==> src/rtl/ahb_lite_dec_mux_if.sv <==
// Master-side AHB-Lite bus between the BIU and the address decoder/response mux.
interface ahb_lite_dec_mux_if #(
  parameter int ADDR_W = 32,
  parameter int DATA_W = 32
);
  logic [ADDR_W-1:0] biu_pad_haddr;
  logic [1:0]        biu_pad_htrans;
  logic              biu_pad_hwrite;
  logic [2:0]        biu_pad_hsize;
  logic [2:0]        biu_pad_hburst;
  logic [3:0]        biu_pad_hprot;
  logic [DATA_W-1:0] biu_pad_hwdata;
  logic [DATA_W-1:0] pad_biu_hrdata;
  logic              pad_biu_hready;
  logic [1:0]        pad_biu_hresp;

  modport master (
    output biu_pad_haddr, biu_pad_htrans, biu_pad_hwrite, biu_pad_hsize,
           biu_pad_hburst, biu_pad_hprot, biu_pad_hwdata,
    input  pad_biu_hrdata, pad_biu_hready, pad_biu_hresp
  );

  modport slave (
    input  biu_pad_haddr, biu_pad_htrans, biu_pad_hwrite, biu_pad_hsize,
           biu_pad_hburst, biu_pad_hprot, biu_pad_hwdata,
    output pad_biu_hrdata, pad_biu_hready, pad_biu_hresp
  );
endinterface

==> src/rtl/ahb_lite_dec_mux.sv <==
// AHB-Lite address decoder, data-phase owner tracking and response mux with an internal ERROR slave.
// Optional data-phase watchdog enabled by defining AHB_DEC_TIMEOUT_EN.
//
// state   | meaning
// DS_IDLE | default slave not responding
// DS_ERR1 | first ERROR cycle (hready 0, hresp 01)
// DS_ERR2 | second ERROR cycle (hready 1, hresp 01)
module ahb_lite_dec_mux #(
  parameter int NUM_SLV = 4,
  parameter int ADDR_W  = 32,
  parameter int DATA_W  = 32,
  parameter logic [NUM_SLV*ADDR_W-1:0] SLV_BASE =
    {32'h3000_0000, 32'h2000_0000, 32'h1000_0000, 32'h0000_0000},
  parameter logic [NUM_SLV*ADDR_W-1:0] SLV_MASK = {4{32'hF000_0000}},
  parameter int TIMEOUT_CYC = 255
) (
  input  logic                      pll_core_cpuclk,
  input  logic                      pad_cpu_rst_b,
  ahb_lite_dec_mux_if.slave         bus,
  input  logic                      smpu_deny,
  output logic [NUM_SLV-1:0]        hsel_s,
  output logic                      hready_s_in,
  output logic [ADDR_W-1:0]         haddr_s,
  output logic [1:0]                htrans_s,
  output logic                      hwrite_s,
  output logic [2:0]                hsize_s,
  output logic [2:0]                hburst_s,
  output logic [3:0]                hprot_s,
  output logic [DATA_W-1:0]         hwdata_s,
  input  logic [NUM_SLV*DATA_W-1:0] hrdata_s,
  input  logic [NUM_SLV-1:0]        hready_s,
  input  logic [NUM_SLV*2-1:0]      hresp_s,
  output logic                      dec_timeout_err
);

  typedef enum logic [1:0] {DS_IDLE, DS_ERR1, DS_ERR2} ds_state_t;

  ds_state_t           ds_state, ds_next;
  logic [NUM_SLV:0]    dsel;
  logic [NUM_SLV-1:0]  hit;
  logic                hit_lower;
  logic                def_sel;
  logic                active;
  logic [DATA_W-1:0]   hrdata_mux;
  logic                hready_mux;
  logic [1:0]          hresp_mux;
  logic                sel_rdy;
  logic                ext_wait;
  logic                timeout;

  assign active = bus.biu_pad_htrans[1];

  // Lowest-index hit wins on overlapping regions.
  always_comb begin
    hit       = '0;
    hsel_s    = '0;
    hit_lower = 1'b0;
    for (int i = 0; i < NUM_SLV; i++) begin
      hit[i] = ((bus.biu_pad_haddr & SLV_MASK[i*ADDR_W +: ADDR_W]) == SLV_BASE[i*ADDR_W +: ADDR_W]);
      hsel_s[i] = active & hit[i] & ~hit_lower & ~smpu_deny;
      hit_lower = hit_lower | hit[i];
    end
    def_sel = active & (~(|hit) | smpu_deny);
  end

  always_ff @(posedge pll_core_cpuclk or negedge pad_cpu_rst_b) begin
    if (!pad_cpu_rst_b)
      dsel <= '0;
    else if (timeout)
      dsel <= {1'b1, {NUM_SLV{1'b0}}};
    else if (hready_mux)
      dsel <= {def_sel, hsel_s};
  end

  always_comb begin
    hrdata_mux = '0;
    hready_mux = 1'b1;
    hresp_mux  = 2'b00;
    sel_rdy    = 1'b1;
    for (int i = 0; i < NUM_SLV; i++) begin
      if (dsel[i]) begin
        hrdata_mux = hrdata_s[i*DATA_W +: DATA_W];
        hready_mux = hready_s[i];
        hresp_mux  = hresp_s[i*2 +: 2];
        sel_rdy    = hready_s[i];
      end
    end
    if (dsel[NUM_SLV]) begin
      hrdata_mux = '0;
      hready_mux = (ds_state != DS_ERR1);
      hresp_mux  = (ds_state == DS_IDLE) ? 2'b00 : 2'b01;
    end
    ext_wait = (|dsel[NUM_SLV-1:0]) & ~sel_rdy;
  end

  always_ff @(posedge pll_core_cpuclk or negedge pad_cpu_rst_b) begin
    if (!pad_cpu_rst_b)
      ds_state <= DS_IDLE;
    else
      ds_state <= ds_next;
  end

  // The FSM advances on the same edge dsel captures a default transfer,
  // so its state always describes the current data-phase cycle.
  always_comb begin
    ds_next = ds_state;
    case (ds_state)
      DS_IDLE: if (hready_mux && def_sel) ds_next = DS_ERR1;
      DS_ERR1: ds_next = DS_ERR2;
      DS_ERR2: ds_next = (hready_mux && def_sel) ? DS_ERR1 : DS_IDLE;
      default: ds_next = DS_IDLE;
    endcase
    if (timeout)
      ds_next = DS_ERR1;
  end

`ifdef AHB_DEC_TIMEOUT_EN
  localparam logic [15:0] TO_LIM = 16'(TIMEOUT_CYC);
  logic [15:0] to_cnt;
  logic        to_pulse;

  assign timeout = ext_wait && ((to_cnt + 16'd1) == TO_LIM);

  always_ff @(posedge pll_core_cpuclk or negedge pad_cpu_rst_b) begin
    if (!pad_cpu_rst_b) begin
      to_cnt   <= '0;
      to_pulse <= 1'b0;
    end else begin
      to_cnt   <= (ext_wait && !timeout) ? to_cnt + 16'd1 : 16'd0;
      to_pulse <= timeout;
    end
  end

  assign dec_timeout_err = to_pulse;
`else
  assign timeout         = 1'b0;
  assign dec_timeout_err = 1'b0;
`endif

  assign bus.pad_biu_hrdata = hrdata_mux;
  assign bus.pad_biu_hready = hready_mux;
  assign bus.pad_biu_hresp  = hresp_mux;
  assign hready_s_in        = hready_mux;
  assign haddr_s            = bus.biu_pad_haddr;
  assign htrans_s           = bus.biu_pad_htrans;
  assign hwrite_s           = bus.biu_pad_hwrite;
  assign hsize_s            = bus.biu_pad_hsize;
  assign hburst_s           = bus.biu_pad_hburst;
  assign hprot_s            = bus.biu_pad_hprot;
  assign hwdata_s           = bus.biu_pad_hwdata;

endmodule
==> src/flat_wrapper.sv <==
// flat-port wrapper written by rule: the top's interface ports become plain ports
module ahb_lite_dec_mux_flat 
#(
  parameter int NUM_SLV = 4,
  parameter int ADDR_W  = 32,
  parameter int DATA_W  = 32,
  parameter logic [NUM_SLV*ADDR_W-1:0] SLV_BASE =
    {32'h3000_0000, 32'h2000_0000, 32'h1000_0000, 32'h0000_0000},
  parameter logic [NUM_SLV*ADDR_W-1:0] SLV_MASK = {4{32'hF000_0000}},
  parameter int TIMEOUT_CYC = 255
)
  (pll_core_cpuclk, pad_cpu_rst_b, smpu_deny, hsel_s, hready_s_in, haddr_s, htrans_s, hwrite_s, hsize_s, hburst_s, hprot_s, hwdata_s, hrdata_s, hready_s, hresp_s, dec_timeout_err, bus_biu_pad_haddr, bus_biu_pad_htrans, bus_biu_pad_hwrite, bus_biu_pad_hsize, bus_biu_pad_hburst, bus_biu_pad_hprot, bus_biu_pad_hwdata, bus_pad_biu_hrdata, bus_pad_biu_hready, bus_pad_biu_hresp);
  ahb_lite_dec_mux_if #(.ADDR_W(ADDR_W), .DATA_W(DATA_W)) bus_i ();
  input  logic pll_core_cpuclk;
  input  logic pad_cpu_rst_b;
  input  logic smpu_deny;
  output logic [NUM_SLV-1:0] hsel_s;
  output logic hready_s_in;
  output logic [ADDR_W-1:0] haddr_s;
  output logic [1:0] htrans_s;
  output logic hwrite_s;
  output logic [2:0] hsize_s;
  output logic [2:0] hburst_s;
  output logic [3:0] hprot_s;
  output logic [DATA_W-1:0] hwdata_s;
  input  logic [NUM_SLV*DATA_W-1:0] hrdata_s;
  input  logic [NUM_SLV-1:0] hready_s;
  input  logic [NUM_SLV*2-1:0] hresp_s;
  output logic dec_timeout_err;
  input wire logic [$bits(bus_i.biu_pad_haddr)-1:0] bus_biu_pad_haddr;
  input wire logic [$bits(bus_i.biu_pad_htrans)-1:0] bus_biu_pad_htrans;
  input wire logic [$bits(bus_i.biu_pad_hwrite)-1:0] bus_biu_pad_hwrite;
  input wire logic [$bits(bus_i.biu_pad_hsize)-1:0] bus_biu_pad_hsize;
  input wire logic [$bits(bus_i.biu_pad_hburst)-1:0] bus_biu_pad_hburst;
  input wire logic [$bits(bus_i.biu_pad_hprot)-1:0] bus_biu_pad_hprot;
  input wire logic [$bits(bus_i.biu_pad_hwdata)-1:0] bus_biu_pad_hwdata;
  output wire logic [$bits(bus_i.pad_biu_hrdata)-1:0] bus_pad_biu_hrdata;
  output wire logic [$bits(bus_i.pad_biu_hready)-1:0] bus_pad_biu_hready;
  output wire logic [$bits(bus_i.pad_biu_hresp)-1:0] bus_pad_biu_hresp;
  assign bus_i.biu_pad_haddr = bus_biu_pad_haddr;
  assign bus_i.biu_pad_htrans = bus_biu_pad_htrans;
  assign bus_i.biu_pad_hwrite = bus_biu_pad_hwrite;
  assign bus_i.biu_pad_hsize = bus_biu_pad_hsize;
  assign bus_i.biu_pad_hburst = bus_biu_pad_hburst;
  assign bus_i.biu_pad_hprot = bus_biu_pad_hprot;
  assign bus_i.biu_pad_hwdata = bus_biu_pad_hwdata;
  assign bus_pad_biu_hrdata = bus_i.pad_biu_hrdata;
  assign bus_pad_biu_hready = bus_i.pad_biu_hready;
  assign bus_pad_biu_hresp = bus_i.pad_biu_hresp;
  ahb_lite_dec_mux #(.NUM_SLV(NUM_SLV), .ADDR_W(ADDR_W), .DATA_W(DATA_W), .SLV_BASE(SLV_BASE), .SLV_MASK(SLV_MASK), .TIMEOUT_CYC(TIMEOUT_CYC)) u_core (.pll_core_cpuclk(pll_core_cpuclk), .pad_cpu_rst_b(pad_cpu_rst_b), .bus(bus_i), .smpu_deny(smpu_deny), .hsel_s(hsel_s), .hready_s_in(hready_s_in), .haddr_s(haddr_s), .htrans_s(htrans_s), .hwrite_s(hwrite_s), .hsize_s(hsize_s), .hburst_s(hburst_s), .hprot_s(hprot_s), .hwdata_s(hwdata_s), .hrdata_s(hrdata_s), .hready_s(hready_s), .hresp_s(hresp_s), .dec_timeout_err(dec_timeout_err));
endmodule
==> config.mk <==
export PLATFORM = asap7
export DESIGN_NAME = ahb_lite_dec_mux_flat
export DESIGN_NICKNAME = d
export VERILOG_FILES = /design/src/rtl/ahb_lite_dec_mux_if.sv /design/src/rtl/ahb_lite_dec_mux.sv /design/src/flat_wrapper.sv
export SDC_FILE = /design/constraint.sdc
export NUM_CORES = 1
export LEC_CHECK = 0
export ABC_AREA = 1
export BUFFER_PORTS_ARGS = -buffer_cell BUFx4_ASAP7_75t_R
export CAP_MARGIN = 10
export CORE_MARGIN = 1.5
export CORE_UTILIZATION = 35
export CORNER = WC
export DETAILED_ROUTE_END_ITERATION = 12
export HOLD_SLACK_MARGIN = 3.0
export PLACE_DENSITY = 0.84
export SLEW_MARGIN = 5
export SYNTH_ARGS = -nofsm -noshare
export SYNTH_HDL_FRONTEND = slang
export SYNTH_SLANG_ARGS = --single-unit
==> constraint.sdc <==
# times in ps, capacitances in fF
create_clock -name pll_core_cpuclk -period 945 [get_ports pll_core_cpuclk]
set_input_delay 189 -clock pll_core_cpuclk [delete_from_list [all_inputs] [get_ports pll_core_cpuclk]]
set_output_delay 189 -clock pll_core_cpuclk [all_outputs]
set_load 2 [all_outputs]
==> metrics.csv, run 1 <==
metric;value;unit
Rows;36;
CTS tree;built;
max-slew violation count;0;
ys async rst share;100;%
endpoints failing setup;0;
Yosys cell types;23;
placer's final routability congestion estimate;0.530;
# Max-Cap Violations;0;
fraction of layout cells with a size suffix above 1;71.3;%
Peak Freq;1310;MHz
worst flop-to-flop path endpoint;u_core.dsel[2]$_DFFE_PN0P_;
Clock Tree Root;BUFx2;
drt drc;0;
Worst setup SP type;flop;
Slew @ Worst Pin;238;ps
Die H;12.9;um
Worst VDD drop;0.000276;V
core area;96.1;um2
worst skew pair latency;55;ps
worst rel slew slack;25.6;%
area delta synth->final;39.6;%
Min Clock Period, post-route;764;ps
Hold EP;u_core.ds_state[0]$_DFFE_PN0P_;
clock transition at the registers of the reported paths;21;ps
most numerous cell in the Yosys netlist;BUFx2;
cts repair resizes;0;
sequential cell area;2.65;um2
Iter 0 DRT Violations;104;
total gr overflow;0;
Ys Warns;1;
IO Pins;338;
period utilisation layout;80.9;%
antenna cell count;0;
flops & latches, synth;7;
Hold Violations, Final;0;
Synth top area share;21.4;%
DRT Pass-1 Iters;2;
most used flip-flop cell after synthesis;DFFASRHQNx1;
HP Start;u_core.ds_state[0]$_DFFE_PN0P_;
hold depth;2;
die width;12.9;um
# clock sinks;7;
maximum number of pins on one net before global-route repair;37;
syn_area_per_cell;0.101;um2
power per cell area;874;nW/um2
Clock Tree Buf Depth;2;
hold_buf cts;0;
status;finished clean;
post-synthesis cell area;34.4;um2
register area share after synthesis;7.72;%
Leak;803;nW
DR vias/cell;7.06;
routed length on M2;445;um
CP Max Fanout;35;
setup TNS;0;ps
M4 wire length;200;um
skew final;3.30;ps
Multi-input gate area;22.0;um2
Synth Instances;342;
synth cell count leaders;101 x BUFx2, 68 x OA21x2, 39 x AND3x1;
vias;3586;
Initial Utilization;35.8;%
post-CTS setup buffer count;0;
Hold WC Path Type;reg -> reg;
cell taking the most area after synthesis;BUFx2;
Die ar.;167;um2
worst r2r path cells;7;
crit path DAT;575;ps
RSZ-0062 raised after global routing;false;
Wirelength per Cell;2.56;um
H-tree levels;1;
Worst setup EP type;output pin;
Hold WS;116;ps
TritonCTS Buffers;3;
Nets;657;
fillers;528;
WL final;1300;um
Pwr Total;0.0000419;W
Post-DP HPWL;1020;um
Crit Path Class;reg -> out;
r2r setup slk;491;ps
Routed Antenna Nets;0;
first-pass GRT wire length;1880;um
vias in the first global route;3540;
Total GRT Usage;8.83;%
CP required;756;ps
Synth area leaders;BUFx2 21%, OA21x2 20%, OA22x2 14%, AND3x1 9.9%, AO21x1 9.2%;
I/O Buffers;192;
DR WL M3;483;um
Worst R2R Start;u_core.dsel[1]$_DFFE_PN0P_;
## how the worst max path moves through the flow
stage	start	endpoint	slack (ps)	cells after the start
final	u_core.dsel[2]$_DFFE_PN0P_	bus_pad_biu_hrdata[31]	181	5
after global routing	u_core.dsel[2]$_DFFE_PN0P_	bus_pad_biu_hrdata[31]	158	5
after CTS	u_core.dsel[2]$_DFFE_PN0P_	bus_pad_biu_hrdata[13]	188	5
after detailed placement	u_core.dsel[2]$_DFFE_PN0P_	bus_pad_biu_hrdata[13]	251	5
after global placement	u_core.dsel[2]$_DFFE_PN0P_	bus_pad_biu_hrdata[13]	252	5
after floorplan	hready_s[2]	hready_s_in	376	7
## critical path: stages, from the launching register on
cell and delay (ps):
DFFASRHQNx1 183, INVx2 143, AO21x1 59, OA22x2 38, OA21x2 37, BUFx4 44
## registers in the layout, indices dropped and copies added (netlist names)
| signal | flops |
|---|---|
| u_core.ds_state | 2 |
| u_core.dsel | 5 |
## routing by layer
metal	global-route usage [%]	vias to the layer above
M7	0	-
M6	2.51	2
M5	4.73	54
M4	4.33	162
M3	14.6	315
M2	18.6	1747
M1	-	1306
## report_power, final
group	switching (W)	internal [W]	total [W]
logic	0.00000946	0.0000205	0.0000307
registers	0.000000495	0.00000497	0.00000548
clock network	0.00000241	0.00000330	0.00000572
total	0.0000124	0.0000288	0.0000419
## metrics by stage
stage          utilization (%)  instance area, um2  setup WS, ps  instances
4_1_cts                   50.0                48.0           188        508
2_1_floorplan                -                34.7           376        348
3_5_place_dp              49.7                47.7           251        504
3_3_place_gp              49.7                47.7           252        504
6_report                  50.0                48.0           181        508
5_1_grt                   50.0                48.0           158        508
## cell families (layout without fill, tap and decap cells)
group                  count (synthesis)  in the layout  share of synthesized area [%]
AO/OA/AOI/OAI                        148            148                           47.1
flip-flops                             7              7                           7.72
AND/OR/NAND/NOR                       59             59                           16.7
buffers and inverters                126            214                           28.2
other                                  2              8                          0.254
## cells in the final DEF (no fill, tap or decap), drive strengths merged
cell type / Yosys / layout
BUF: 112 / 200
OA21: 68 / 68
AND3: 39 / 39
AO21: 36 / 36
OA22: 34 / 34
INV: 14 / 14
OAI21: 8 / 8
DFFASRHQN: 7 / 7
TIEHI: 1 / 7
NAND3: 6 / 6
NOR2: 5 / 5
NAND2: 5 / 5
NOR3: 2 / 2
AOI21: 2 / 2
AND2: 2 / 2
TIELO: 1 / 1
## cell type report
type                       count  area share, %
sequential                     7           5.53
timing repair buffer         196           41.4
inverter                      14           1.61
tap                           72           4.37
multi-input combinational    207           45.7
clock buffer                   4          0.607
tie                            8          0.729
(Power assumes the default switching activity.)
==> inputs of run 2 (changes only) <==
--- a/config.mk
+++ b/config.mk
@@ -5,15 +5,15 @@
 export SDC_FILE = /design/constraint.sdc
 export NUM_CORES = 1
 export LEC_CHECK = 0
-export ABC_AREA = 1
+export ABC_AREA = 0
 export BUFFER_PORTS_ARGS = -buffer_cell BUFx4_ASAP7_75t_R
 export CAP_MARGIN = 10
 export CORE_MARGIN = 1.5
-export CORE_UTILIZATION = 35
+export CORE_UTILIZATION = 29
 export CORNER = WC
 export DETAILED_ROUTE_END_ITERATION = 12
 export HOLD_SLACK_MARGIN = 3.0
-export PLACE_DENSITY = 0.84
+export PLACE_DENSITY = 0.81
 export SLEW_MARGIN = 5
 export SYNTH_ARGS = -nofsm -noshare
 export SYNTH_HDL_FRONTEND = slang
==> constraint.sdc (replaced) <==
# times in ps, capacitances in fF
create_clock -name pll_core_cpuclk -period 660 [get_ports pll_core_cpuclk]
set_input_delay 132 -clock pll_core_cpuclk [delete_from_list [all_inputs] [get_ports pll_core_cpuclk]]
set_output_delay 132 -clock pll_core_cpuclk [all_outputs]
set_load 2 [all_outputs]
==> metrics.csv, run 2 <==
metric;value;unit;change
status;finished clean;;unchanged
core area;95.5;um2;was 96.1 um2
placer's final routability congestion estimate;0.548;;was 0.530
compound-gate portion of the synthesized area;36.1;%;was 47.1%
worst rel slew slack;40.6;%;was 25.6%
XOR/XNOR Fraction of Synth Area;0;%;unchanged
max-slew violation count;0;;unchanged
Pwr Total;0.0000512;W;was 0.0000419 W
Buf/Inv on CP;2;;unchanged
syn_area_per_cell;0.100;um2;was 0.101 um2
fraction of layout cells with a size suffix above 1;69.8;%;was 71.3%
worst flop-to-flop path endpoint;u_core.ds_state[0]$_DFFE_PN0P_;;was u_core.dsel[2]$_DFFE_PN0P_
Synth top area share;27.9;%;was 21.4%
DR vias/cell;7.25;;was 7.06
Min Clock Period, post-route;631;ps;
Total GRT Usage;7.58;%;was 8.83%
power per cell area;1260;nW/um2;was 874 nW/um2
CP max stage delay;109;ps;was 183 ps
biggest regs;u_core.dsel: 5 flops, u_core.ds_state: 2 flops;;unchanged
Comb pwr share;68.0;%;was 73.3%
WL final;1120;um;was 1300 um
sequential cell area;2.65;um2;unchanged
total gr overflow;0;;unchanged
CP Cell Sequence;INVx2 > NOR2x2 > AO221x1 > AO32x1 > BUFx4;;was INVx2 > AO21x1 > OA22x2 > OA21x2 > BUFx4
leading cell types in the layout, fill and taps excluded;192 x BUFx4, 35 x AO32x1, 34 x OR2x2, 34 x AO221x1;;was 192 x BUFx4, 68 x OA21x2, 39 x AND3x1
register area share after synthesis;9.42;%;was 7.72%
Routed Antenna Nets;0;;unchanged
Post-DP HPWL;943;um;was 1020 um
H-tree levels;1;;unchanged
slowest CP cell;DFFASRHQNx1;;unchanged
Hold Violations, Final;0;;unchanged
hold_buf cts;0;;unchanged
Rows;36;;unchanged
Initial Utilization;29.5;%;was 35.8%
setup TNS;0;ps;unchanged
worst r2r path cells;5;;was 7
most flop-heavy register;u_core.dsel;;unchanged
flops & latches, synth;7;;unchanged
drt drc;0;;unchanged
DRT Pass-1 Iters;4;;was 2
cts repair resizes;0;;unchanged
sw frac;30.5;%;was 29.5%
CP Max Fanout;34;;was 35
Worst setup SP type;flop;;unchanged
I/O Buffers;192;;unchanged
Worst R2R Start;u_core.dsel[2]$_DFFE_PN0P_;;was u_core.dsel[1]$_DFFE_PN0P_
Slew @ Worst Pin;190;ps;was 238 ps
Worst setup EP type;output pin;;unchanged
Yosys cell types;25;;was 23
Clock Tree Root;BUFx2;;unchanged
Adder-Cell Fraction of Synth Area;0;%;unchanged
CP delay by family, top;compound AO/OA/AOI/OAI gates;;was buffers and inverters
post-CTS setup buffer count;0;;unchanged
antenna cell count;0;;unchanged
area delta synth->final;43.8;%;was 39.6%
CTS tree;built;;unchanged
Worst VDD drop;0.000359;V;was 0.000276 V
IO Pins;338;;unchanged
clock power share;16.3;%;was 13.6%
Ys Warns;1;;unchanged
Largest register FFs;5;;unchanged
Die ar.;165;um2;was 167 um2
dpl cells;422;;was 504
Sequential Power Share;15.7;%;was 13.1%
worst skew pair latency;55;ps;about the same
TritonCTS Buffers;3;;unchanged
Multi-input gate area;14.8;um2;was 22.0 um2
crit path DAT;499;ps;was 575 ps
r2r setup slk;224;ps;was 491 ps
period utilisation layout;95.5;%;
Synth Instances;281;;was 342
fillers;473;;was 528
sw power;0.0000156;W;was 0.0000124 W
post-synthesis cell area;28.2;um2;was 34.4 um2
Peak Freq;1590;MHz;
simple-gate share of the synthesized area;16.3;%;was 16.7%
largest family of logic cells by synthesized area;buffers and inverters;;was compound AO/OA/AOI/OAI gates
Clock Tree Buf Depth;2;;unchanged
synth cell count leaders;108 x BUFx2, 35 x AO32x1, 34 x AO221x1, 34 x OR2x2, 22 x BUFx3;;was 101 x BUFx2, 68 x OA21x2, 39 x AND3x1
most numerous cell in the Yosys netlist;BUFx2;;unchanged
skew final;3.89;ps;was 3.30 ps
Internal Power;0.0000349;W;was 0.0000288 W
commonest non-fill, non-tap cell in the layout;BUFx4;;unchanged
# clock sinks;7;;unchanged
maximum number of pins on one net before global-route repair;35;;was 37
Crit Path Class;reg -> out;;unchanged
CP required;528;ps;was 756 ps
Leak;632;nW;was 803 nW
vias;3089;;was 3586
die width;12.9;um;about the same
Nets;575;;was 657
Wirelength per Cell;2.62;um;was 2.56 um
endpoints failing setup;0;;unchanged
Die H;12.9;um;about the same
final non-filler cell total;426;;was 508
vias in the first global route;3006;;was 3540
Hold WC Path Type;in -> async;;was reg -> reg
Iter 0 DRT Violations;95;;was 104
# Max-Cap Violations;0;;unchanged
cell taking the most area after synthesis;BUFx2;;unchanged
RSZ-0062 raised after global routing;false;;unchanged
first-pass GRT wire length;1620;um;was 1880 um
most used flip-flop cell after synthesis;DFFASRHQNx1;;unchanged
clock transition at the registers of the reported paths;24;ps;was 21 ps
Synth area leaders;BUFx2 28%, AO221x1 18%, AO32x1 14%, OR2x2 11%, DFFASRHQNx1 9.4%;;was BUFx2 21%, OA21x2 20%, OA22x2 14%, AND3x1 9.9%, AO21x1 9.2%
ys async rst share;100;%;unchanged
## run 2: cell types whose count changed after synthesis, sizes merged, moves of 32 or more
cell / previous run / this run
OA22: 34 / 0
AO21: 36 / 4
OR2: 0 / 34
AND3: 39 / 0
AO32: 0 / 35
AO221: 0 / 34
OA21: 68 / 2
## run 2: layout make-up
cell class	instances	share of cell area, %
flip-flops and latches	7	6.55
well taps	72	5.18
clock buffers	4	0.720
inverters	10	1.15
multi-input cells	129	36.5
tie cells	8	0.864
repair buffers	196	49.1
## run 2: worst max path at each step
stage	slack [ps]	startpoint	cells past startpoint	endpoint
3_3_place_gp	106	u_core.dsel[1]$_DFFE_PN0P_	5	bus_pad_biu_hrdata[14]
2_1_floorplan	194	u_core.dsel[1]$_DFFE_PN0P_	6	bus_pad_biu_hrdata[10]
6_report	29	u_core.dsel[1]$_DFFE_PN0P_	5	bus_pad_biu_hrdata[9]
3_5_place_dp	102	u_core.dsel[1]$_DFFE_PN0P_	6	bus_pad_biu_hresp[0]
4_1_cts	37	u_core.dsel[1]$_DFFE_PN0P_	6	bus_pad_biu_hresp[0]
5_1_grt	13	u_core.dsel[1]$_DFFE_PN0P_	5	bus_pad_biu_hrdata[5]
## run 2: metrics by stage
| stage | setup WS, ps | hold slack [ps] | util [%] | area (um2) |
|---|---|---|---|---|
| final | 29.4 | 74.1 | 42.4 | 40.5 |
| after CTS | 37.1 | 74.4 | 42.4 | 40.5 |
| after floorplan | 194 | 103 | - | 28.4 |
| after global placement | 106 | 108 | 42.1 | 40.2 |
| after global routing | 12.8 | 71.9 | 42.4 | 40.5 |
| after detailed placement | 102 | 111 | 42.1 | 40.2 |
## run 2: power by group through the flow
| stage | registers [W] | clock network, W | logic [W] |
|---|---|---|---|
| 6_report | 0.00000802 | 0.00000834 | 0.0000348 |
| 5_1_grt | 0.00000807 | 0.00000891 | 0.0000362 |
| 4_1_cts | 0.00000803 | 0.00000839 | 0.0000350 |
| 3_5_place_dp | 0.00000817 | 0 | 0.0000349 |
| 3_3_place_gp | 0.00000813 | 0 | 0.0000346 |
| 2_1_floorplan | 0.00000805 | 0 | 0.0000229 |
## run 2: cells by family (layout without fill, tap and decap cells)
group                  after synthesis  in the layout
flip-flops                           7              7
AO/OA/AOI/OAI                       79             79
other                                2              8
buffers and inverters              143            210
AND/OR/NAND/NOR                     50             50
## run 2: worst reg2reg max path, stage delays in order (launching register included)
cell and delay, ps:
DFFASRHQNx1 98, BUFx2 79, OA21x2 51, OA21x2 31, OA222x2 82, AND4x2 65
## run 2: per-layer routing
layer,track usage (%),wire length (um),vias to the layer above
M1,-,-,1067
M2,14.9,339,1435
M3,11.7,397,348
M4,4.48,195,183
M5,5.20,148,56
M6,2.90,36,0
M7,0,0,-
==> inputs of run 3 (changes only) <==
--- a/config.mk
+++ b/config.mk
@@ -11,6 +11,7 @@
 export CORE_MARGIN = 1.5
 export CORE_UTILIZATION = 29
 export CORNER = WC
+export CTS_BUF_LIST = BUFx8_ASAP7_75t_R
 export DETAILED_ROUTE_END_ITERATION = 12
 export HOLD_SLACK_MARGIN = 3.0
 export PLACE_DENSITY = 0.81
==> metrics.csv, run 3 (same netlist as run 2, synthesis figures left out) <==
metric;value;unit;change
DRT Pass-1 Iters;4;;unchanged
leading cell types in the layout, fill and taps excluded;192 x BUFx4, 35 x AO32x1, 34 x OR2x2, 34 x AO221x1, 9 x INVx1;;was 192 x BUFx4, 35 x AO32x1, 34 x OR2x2, 34 x AO221x1
post-route cell area;40.8;um2;was 40.5 um2
Hold WC Path Type;in -> async;;unchanged
Crit Path Class;reg -> out;;unchanged
IO Pins;338;;unchanged
Worst setup EP type;output pin;;unchanged
Initial Utilization;29.5;%;unchanged
TritonCTS Buffers;3;;unchanged
# clock sinks;7;;unchanged
power per cell area;1450;nW/um2;was 1260 nW/um2
Worst VDD drop;0.000522;V;was 0.000359 V
total gr overflow;0;;unchanged
Final Util;42.7;%;was 42.4%
Die ar.;165;um2;unchanged
clock transition at the registers of the reported paths;15;ps;was 24 ps
vias;3089;;unchanged
Rows;36;;unchanged
RSZ-0062 raised after global routing;false;;unchanged
crit path DAT;499;ps;about the same
die width;12.9;um;unchanged
most flop-heavy register;u_core.dsel;;unchanged
Leak;639;nW;was 632 nW
fraction of layout cells with a size suffix above 1;69.5;%;was 69.8%
DR vias/cell;7.25;;unchanged
Total GRT Usage;7.58;%;about the same
Min Clock Period, post-route;631;ps;about the same
fillers;472;;was 473
worst skew pair latency;59;ps;was 55 ps
area delta synth->final;44.7;%;was 43.8%
first-pass GRT wire length;1630;um;was 1620 um
hold_buf cts;0;;unchanged
Wirelength per Cell;2.62;um;unchanged
dpl cells;422;;unchanged
drt drc;0;;unchanged
Largest register FFs;5;;unchanged
cts repair resizes;0;;unchanged
vias in the first global route;3009;;was 3006
placer's final routability congestion estimate;0.548;;unchanged
final non-filler cell total;426;;unchanged
Clock Tree Root;BUFx8;;was BUFx2
Slew @ Worst Pin;190;ps;unchanged
Post-DP Area;40.2;um2;unchanged
core area;95.5;um2;unchanged
H-tree levels;1;;unchanged
max-slew violation count;0;;unchanged
period utilisation layout;95.6;%;was 95.5%
Peak Freq;1590;MHz;about the same
Iter 0 DRT Violations;95;;unchanged
maximum number of pins on one net before global-route repair;35;;unchanged
Worst setup SP type;flop;;unchanged
WL final;1120;um;unchanged
# Max-Cap Violations;0;;unchanged
worst rel slew slack;40.6;%;unchanged
Clock Tree Buf Depth;2;;unchanged
I/O Buffers;192;;unchanged
CP required;528;ps;about the same
post-CTS setup buffer count;0;;unchanged
endpoints failing setup;0;;unchanged
Hold WS;73.5;ps;was 74.1 ps
commonest non-fill, non-tap cell in the layout;BUFx4;;unchanged
status;finished clean;;unchanged
skew final;1.33;ps;was 3.89 ps
setup TNS;0;ps;unchanged
CP Max Fanout;34;;unchanged
antenna cell count;0;;unchanged
Routed Antenna Nets;0;;unchanged
CTS tree;built;;unchanged
Nets;575;;unchanged
biggest regs;u_core.dsel: 5 flops, u_core.ds_state: 2 flops;;unchanged
Post-DP HPWL;943;um;unchanged
Hold Violations, Final;0;;unchanged
Die H;12.9;um;unchanged
==> run 3: cell types whose count changed in the layout (fill, tap and decap cells not counted) <==
| cell | before | now |
|---|---|---|
| BUFx8 | 0 | 3 |
| BUFx2 | 8 | 4 |
| INVx1 | 8 | 9 |
==> run 3: report_power, final <==
group	switching, W	internal, W	total (W)
registers	0.000000692	0.00000735	0.00000805
clock network	0.00000399	0.0000122	0.0000162
logic	0.0000113	0.0000229	0.0000348
total	0.0000160	0.0000424	0.0000591
==> run 3: worst paths after layout <==
| path | cells past startpoint | slack, ps | end | from |
|---|---|---|---|---|
| worst max-delay path | 5 | 29 | bus_pad_biu_hrdata[9] | u_core.dsel[1]$_DFFE_PN0P_ |
| worst max register to register | 5 | 227 | u_core.ds_state[0]$_DFFE_PN0P_ | u_core.dsel[2]$_DFFE_PN0P_ |
| worst min register to register | 1 | 113 | u_core.ds_state[0]$_DFFE_PN0P_ | u_core.ds_state[0]$_DFFE_PN0P_ |
| worst min-delay path | 1 | 74 | u_core.dsel[4]$_DFFE_PN0P_ | pad_cpu_rst_b |
| min in group pll_core_cpuclk | 1 | 113 | u_core.ds_state[0]$_DFFE_PN0P_ | u_core.ds_state[0]$_DFFE_PN0P_ |
| max in group asynchronous | 1 | 574 | u_core.dsel[3]$_DFFE_PN0P_ | pad_cpu_rst_b |
==> run 3: per-stage QoR <==
stage / power [W] / worst slack [ps]
finish: 0.0000591 / 29.2
global route: 0.0000613 / 14.8
CTS: 0.0000593 / 36.8
detailed placement: 0.0000430 / 102
global placement: 0.0000428 / 106
floorplan: 0.0000310 / 194
==> run 3: layer usage <==
metal / wire length [um] / up-vias / track usage, %
M7: 0 / - / 0
M3: 397 / 348 / 11.7
M4: 195 / 183 / 4.40
M5: 148 / 56 / 5.27
M6: 36 / 0 / 2.90
M2: 339 / 1435 / 14.9
M1: - / 1067 / -
==> run 3: final cells by class <==
class                           count  area [um2]  share of cell area [%]
Sequential cell                     7        2.65                    6.50
Clock inverter                      1      0.0437                   0.107
Inverter                           10       0.467                    1.14
Tap cell                           72        2.10                    5.15
Clock buffer                        3       0.525                    1.29
Tie cell                            8       0.350                   0.858
Multi-Input combinational cell    129        14.8                    36.2
Timing Repair Buffer              196        19.9                    48.7
==> run 3: worst max-delay path: stages, from the launching register on <==
cell and delay (ps):
DFFASRHQNx1 106, INVx2 66, NOR2x2 92, AO221x1 69
AO32x1 45, BUFx4 44
